[src/rtl/fifo_wr_arbiter_if.sv]
`default_nettype none
// ============================================================================
// Module      : fifo_wr_arbiter_if
// Description : Two producer valid/ready channels plus the sys_fifo write port.
// Revision    : 1.0 - initial release
// ============================================================================
interface fifo_wr_arbiter_if #(
    parameter int DATA_W = 16
);
    logic              s0_valid;
    logic [DATA_W-1:0] s0_data;
    logic              s0_ready;
    logic              s1_valid;
    logic [DATA_W-1:0] s1_data;
    logic              s1_ready;
    logic              fifo_full;
    logic              fifo_wr_en;
    logic [DATA_W-1:0] fifo_data_in;

    // Arbiter side: consumes producer words, drives the fifo write port.
    modport slave (
        input  s0_valid, s0_data, s1_valid, s1_data, fifo_full,
        output s0_ready, s1_ready, fifo_wr_en, fifo_data_in
    );

    // Environment side: producers and the fifo model.
    modport master (
        output s0_valid, s0_data, s1_valid, s1_data, fifo_full,
        input  s0_ready, s1_ready, fifo_wr_en, fifo_data_in
    );
endinterface
`default_nettype wire

[src/rtl/fifo_wr_arbiter.sv]
`default_nettype none
// ============================================================================
// Module      : fifo_wr_arbiter
// Description : Round-robin burst arbiter sharing one sys_fifo write port
//               between two producers, with per-port accepted-word counters.
// Revision    : 1.0 - initial release
// ============================================================================
module fifo_wr_arbiter #(
    parameter int DATA_W    = 16,
    parameter int MAX_BURST = 4,
    parameter int CNT_W     = 16
) (
    input  wire logic             clk,
    input  wire logic             rst,
    fifo_wr_arbiter_if.slave      bus,
    output logic                  busy,
    output logic [CNT_W-1:0]      cnt0,
    output logic [CNT_W-1:0]      cnt1
);

    localparam int                BEAT_W     = $clog2(MAX_BURST + 1);
    localparam logic [BEAT_W-1:0] C_MAX_BEAT = BEAT_W'(MAX_BURST);

    typedef enum logic [1:0] {
        ST_IDLE = 2'd0,
        ST_GNT0 = 2'd1,
        ST_GNT1 = 2'd2
    } state_t;

    state_t             st_q, st_d;
    logic [BEAT_W-1:0]  beat_q, beat_d;
    logic               last_q, last_d;
    logic [CNT_W-1:0]   cnt0_q, cnt0_d;
    logic [CNT_W-1:0]   cnt1_q, cnt1_d;

    logic               w_own_vld;
    logic               w_own_sel;
    logic               w_own_valid;
    logic               w_ready0;
    logic               w_ready1;
    logic               w_xfer0;
    logic               w_xfer1;
    logic               w_xfer;
    logic [BEAT_W-1:0]  w_beat_c;
    logic [DATA_W-1:0]  w_data;

    // Owner selection; in IDLE a tie goes to the port not served last.
    always_comb begin
        w_own_vld = 1'b0;
        w_own_sel = 1'b0;
        case (st_q)
            ST_GNT0: w_own_vld = 1'b1;
            ST_GNT1: begin
                w_own_vld = 1'b1;
                w_own_sel = 1'b1;
            end
            default: begin
                if (bus.s0_valid && bus.s1_valid) begin
                    w_own_vld = 1'b1;
                    w_own_sel = ~last_q;
                end else if (bus.s0_valid) begin
                    w_own_vld = 1'b1;
                end else if (bus.s1_valid) begin
                    w_own_vld = 1'b1;
                    w_own_sel = 1'b1;
                end
            end
        endcase
    end

    assign w_own_valid = w_own_sel ? bus.s1_valid : bus.s0_valid;
    assign w_ready0    = w_own_vld & ~w_own_sel & ~bus.fifo_full;
    assign w_ready1    = w_own_vld &  w_own_sel & ~bus.fifo_full;
    assign w_xfer0     = bus.s0_valid & w_ready0;
    assign w_xfer1     = bus.s1_valid & w_ready1;
    assign w_xfer      = w_xfer0 | w_xfer1;
    assign w_data      = !w_own_vld ? '0 : (w_own_sel ? bus.s1_data : bus.s0_data);

    assign bus.s0_ready     = w_ready0;
    assign bus.s1_ready     = w_ready1;
    assign bus.fifo_wr_en   = w_xfer;
    assign bus.fifo_data_in = w_data;

    // Next state: a full burst returns to IDLE on its last beat so the
    // following cycle re-arbitrates without a bubble.
    always_comb begin
        st_d     = st_q;
        beat_d   = beat_q;
        last_d   = last_q;
        w_beat_c = (st_q == ST_IDLE) ? BEAT_W'(1) : beat_q + BEAT_W'(1);
        if (w_xfer) begin
            if (w_beat_c == C_MAX_BEAT) begin
                st_d   = ST_IDLE;
                beat_d = '0;
                last_d = w_own_sel;
            end else begin
                st_d   = w_own_sel ? ST_GNT1 : ST_GNT0;
                beat_d = w_beat_c;
            end
        end else if (st_q != ST_IDLE && !w_own_valid) begin
            st_d   = ST_IDLE;
            beat_d = '0;
            last_d = w_own_sel;
        end
        cnt0_d = cnt0_q + CNT_W'(w_xfer0);
        cnt1_d = cnt1_q + CNT_W'(w_xfer1);
    end

    always_ff @(posedge clk) begin
        if (rst) begin
            st_q   <= ST_IDLE;
            beat_q <= '0;
            last_q <= 1'b1;
            cnt0_q <= '0;
            cnt1_q <= '0;
        end else begin
            st_q   <= st_d;
            beat_q <= beat_d;
            last_q <= last_d;
            cnt0_q <= cnt0_d;
            cnt1_q <= cnt1_d;
        end
    end

    assign busy = (st_q != ST_IDLE);
    assign cnt0 = cnt0_q;
    assign cnt1 = cnt1_q;

endmodule
`default_nettype wire

[src/flat_wrapper.sv]
// flat-port wrapper written by rule: the top's interface ports become plain ports
module fifo_wr_arbiter_flat 
#(
    parameter int DATA_W    = 16,
    parameter int MAX_BURST = 4,
    parameter int CNT_W     = 16
)
  (clk, rst, busy, cnt0, cnt1, bus_s0_valid, bus_s0_data, bus_s1_valid, bus_s1_data, bus_fifo_full, bus_s0_ready, bus_s1_ready, bus_fifo_wr_en, bus_fifo_data_in);
  fifo_wr_arbiter_if #(.DATA_W(DATA_W)) bus_i ();
  input  wire logic clk;
  input  wire logic rst;
  output logic busy;
  output logic [CNT_W-1:0] cnt0;
  output logic [CNT_W-1:0] cnt1;
  input wire logic [$bits(bus_i.s0_valid)-1:0] bus_s0_valid;
  input wire logic [$bits(bus_i.s0_data)-1:0] bus_s0_data;
  input wire logic [$bits(bus_i.s1_valid)-1:0] bus_s1_valid;
  input wire logic [$bits(bus_i.s1_data)-1:0] bus_s1_data;
  input wire logic [$bits(bus_i.fifo_full)-1:0] bus_fifo_full;
  output wire logic [$bits(bus_i.s0_ready)-1:0] bus_s0_ready;
  output wire logic [$bits(bus_i.s1_ready)-1:0] bus_s1_ready;
  output wire logic [$bits(bus_i.fifo_wr_en)-1:0] bus_fifo_wr_en;
  output wire logic [$bits(bus_i.fifo_data_in)-1:0] bus_fifo_data_in;
  assign bus_i.s0_valid = bus_s0_valid;
  assign bus_i.s0_data = bus_s0_data;
  assign bus_i.s1_valid = bus_s1_valid;
  assign bus_i.s1_data = bus_s1_data;
  assign bus_i.fifo_full = bus_fifo_full;
  assign bus_s0_ready = bus_i.s0_ready;
  assign bus_s1_ready = bus_i.s1_ready;
  assign bus_fifo_wr_en = bus_i.fifo_wr_en;
  assign bus_fifo_data_in = bus_i.fifo_data_in;
  fifo_wr_arbiter #(.DATA_W(DATA_W), .MAX_BURST(MAX_BURST), .CNT_W(CNT_W)) u_core (.clk(clk), .rst(rst), .bus(bus_i), .busy(busy), .cnt0(cnt0), .cnt1(cnt1));
endmodule
[config.mk]
export PLATFORM = ihp-sg13g2
export DESIGN_NAME = fifo_wr_arbiter_flat
export DESIGN_NICKNAME = d
export VERILOG_FILES = /design/src/rtl/fifo_wr_arbiter_if.sv /design/src/rtl/fifo_wr_arbiter.sv /design/src/flat_wrapper.sv
export SDC_FILE = /design/constraint.sdc
export NUM_CORES = 1
export LEC_CHECK = 0
export BUFFER_PORTS_ARGS = -buffer_cell sg13g2_buf_2
export CORE_UTILIZATION = 35
export CTS_BUF_LIST = sg13g2_buf_8
export CTS_CLUSTER_SIZE = 5
export DETAILED_ROUTE_END_ITERATION = 8
export GPL_ROUTABILITY_DRIVEN = 0
export SLEW_MARGIN = 20
export SYNTH_ARGS = -nofsm -noshare
export SYNTH_HDL_FRONTEND = slang
export SYNTH_SLANG_ARGS = --single-unit
[constraint.sdc]
create_clock -name clk -period 1.7 [get_ports clk]
set_input_delay 0.34 -clock clk [delete_from_list [all_inputs] [get_ports clk]]
set_output_delay 0.34 -clock clk [all_outputs]
set_load 0.05 [all_outputs]
==> summary.md <==
| Metric | Value |
|---|---|
| Setup WS post-layout | `0.0974 ns` |
| Final critical-path share of the clock period | `94.3%` |
| Setup violators final | `0` |
| Final TNS setup | `0 ns` |
| Minimum clock period | `1.60 ns` |
| LEAKAGE | `394 nW` |
| Metal3 WL | `3390 µm` |
| Most used cell, CP | `buf_2` |
| Most common cell after layout, fill and taps aside | `buf_2` |
| Core area | `0.0116 mm²` |
| Avg Synthesized Cell Area | `14.7 µm²` |
| Worst hold path class | `reg2reg` |
| Synth area leader | `dfrbpq_1` |
| Vias | `2302` |
| Filler instances | `about 720` |
| Mapped Area | `0.00424 mm²` |
| First-pass GRT wire length | `14300 µm` |
| CP Data Arrival Time | `1.26 ns` |
| Buf+Inv Stages, Crit Path | `2` |
| Ratio of cells with drive above 1 in the final layout | `27.0%` |
| Hold Buf Count CTS | `0` |
| Sw Share | `between 20 and 25%` |
| Max-fanout violation count | `0` |
| Final #Nets | `470` |
| Worst clock skew | `between 0.0015 and 0.002 ns` |
| Synth Register Bits | `38` |
| Dpl ws | `between 0.07 and 0.08 ns` |
| Fmax | `624 MHz` |
| Area grow syn2layout | `32.9%` |
| H-tree level count | `3` |
| Worst vdd ir | `about 0.0041 V` |
| Vias in the first global route | `2294` |
| DRT Pass-1 Iters | `4` |
| DR WL/cell | `20.8 µm` |
| Internal power | `1.75 mW` |
| Most frequent cells in the layout | `89 x buf_2, 42 x nor2_1, 40 x nand2_1` |
| Hold Fails Final Rpt | `0` |
| CP delay by family, top | `compound AO/OA/AOI/OAI gates` |
| CP max FO | `8` |
| Die W | `145 µm` |
| Vias per std cell | `5.32` |
| Crit Path Class | `reg2out` |
| Slew margin rel. | `89.3%` |
| Pins Over Slew Limit | `0` |
| Die Span Y | `145 µm` |
| Cells after synthesis | `289` |
| Die footprint | `between 0.02 and 0.025 mm²` |
| DP Wirelength | `7460 µm` |
| Cell chain of the critical path | `and2_1, o21ai_1, a21o_2, buf_2, nand2_1, a21oi_2, buf_2` |
| Initial Utilization | `36.6%` |
| Root Buffer | `buf_8` |
| P_sw | `500 µW` |
| Combinational share of power | `17.5%` |
| Final Instance Area | `between 0.005 and 0.006 mm²` |
| Top post-synthesis cells by area | `dfrbpq_1 44%, nor2_1 7.2%, nand2_1 6.8%` |
| Register area share after synthesis | `43.9%` |
| Remaining antenna violation count | `0` |
| Yosys synthesis warning count | `1` |
| Initial DRC count | `96` |
| TAP cells | `0` |
| Metal2 WL | `5480 µm` |
| Critical path data required time | `1.36 ns` |
| Metal4 routed wirelength | `140 µm` |
| Max stage delay on crit path | `0.22 ns` |
| Aggregate global routing overflow | `0` |
| Buffers on Ports | `88` |
| Clock sink count | `38` |
| TritonCTS clock tree | `built` |
| Crit end category | `output pin` |
| DRC viols | `0` |
| Maxcap violations | `0` |
| Largest net degree at the start of global routing | `9` |
| Diode count | `0` |
| CTS buffer count | `9` |
| Post-DP Area | `0.00537 mm²` |
| Clock Latency Late Sink | `0.17 ns` |
| WL final | `9010 µm` |
| Outcome | `complete, no violations` |
| Initial antenna violation count | `0` |
| Total GRT Usage | `5.95%` |
| Post-synthesis cell type count | `30` |
| Slowest cell on the critical path | `dfrbpq_1` |
| I/O Pins | `slightly below 90` |
| Worst Setup Start Kind | `register` |
| Worst slew pin tran | `0.267 ns` |
| Site row count | `28` |
| Clk slew on worst S/H paths | `0.03 ns` |
| Max Buffers Root-to-Sink | `2` |
| Share of the synthesized area in the top cell type | `43.9%` |
| Pwr/cell area | `399 mW/mm²` |
| Clock Power Share | `a little over a quarter` |
| Register share of total power | `approximately 55%` |
==> state kept, by name (all words and copies together) (netlist names) <==
register       flops
u_core.beat_q      3
u_core.cnt0       16
u_core.cnt1       16
u_core.last_q      1
u_core.st_q        2
==> power groups by stage <==
| stage | clock network (mW) | logic, mW | registers [mW] |
|---|---|---|---|
| floorplan | 0 | 0.260 | 1.26 |
| global placement | 0 | 0.377 | 1.25 |
| detailed placement | 0 | 0.380 | 1.25 |
| CTS | 0.636 | 0.381 | 1.24 |
| global route | 0.672 | 0.425 | 1.24 |
| finish | 0.616 | 0.393 | 1.24 |
==> per-layer routing <==
| metal | share of wire [%] | global-route usage [%] |
|---|---|---|
| Metal2 | 61 | 16.3 |
| Metal3 | 38 | 8.51 |
| Metal4 | 1.6 | 0 |
| Metal5 | 0 | 0 |
==> cells in the mapped netlist, drive strengths merged <==
library cell	number
a22oi	4
buf	15
nor3	8
nor2b	7
nor4	7
and3	3
and4	4
nor2	42
tiehi	1
nand2	40
or2	2
xor2	16
or3	3
a221oi	1
inv	11
o21ai	10
and2	7
xnor2	10
nand4	10
mux2	1
a21oi	29
dfrbpq	38
nand3	14
nand2b	3
a21o	3
==> cells by family after synthesis <==
family / count (synthesis) / synth area share (%)
AO/OA/AOI/OAI: 47 / 10.7
XOR/XNOR: 26 / 8.90
buffers and inverters: 26 / 4.96
flip-flops: 38 / 43.9
multiplexers: 1 / 0.428
other: 1 / 0.171
AND/OR/NAND/NOR: 150 / 30.9
==> worst reg2reg max path, stage by stage, from the launching register on <==
cell,delay [ns]
dfrbpq_1,0.25
inv_1,0.10
a221oi_1,0.19
buf_2,0.17
buf_2,0.13
nand3_1,0.15
or3_1,0.16
a21oi_1,0.07
==> stage by stage <==
stage / std cells / hold slack (ns) / power [mW] / utilization (%)
6_report: 433 / 0.271 / 2.25 / 48.7
2_1_floorplan: 326 / 0.255 / 1.52 / -
4_1_cts: 432 / 0.276 / 2.26 / 48.3
5_1_grt: 433 / 0.301 / 2.34 / 48.7
3_3_place_gp: 421 / 0.267 / 1.63 / 46.4
3_5_place_dp: 421 / 0.266 / 1.63 / 46.4
==> final cells by class <==
| cell class | count | area, µm² | share of cell area (%) |
|---|---|---|---|
| repair buffers | 111 | 1000 | 17.8 |
| clock inverters | 2 | 10.9 | 0.193 |
| inverters | 11 | 59.9 | 1.06 |
| tie cells | 38 | 276 | 4.89 |
| multi-input cells | 224 | 2210 | 39.3 |
| flip-flops and latches | 38 | 1860 | 33.0 |
| clock buffers | 9 | 212 | 3.77 |
==> final timing paths <==
| check | to | slack, ns | depth (start not counted) | startpoint |
|---|---|---|---|---|
| worst max-delay path | bus_fifo_data_in[14] | 0.1 | 7 | u_core.last_q |
| worst min-delay path | u_core.beat_q[2] | 0.27 | 2 | u_core.beat_q[2] |
| worst max register to register | u_core.cnt0[10] | 0.35 | 7 | u_core.st_q[0] |
| worst min register to register | u_core.beat_q[2] | 0.27 | 2 | u_core.beat_q[2] |
==> repair_timing <==
action | in CTS | in global routing
resized for setup | 0 | 8
setup buffers | 0 | 1
setup endpoints to repair | 0 | 16
No activity file was read; power rests on OpenSTA's default activity.
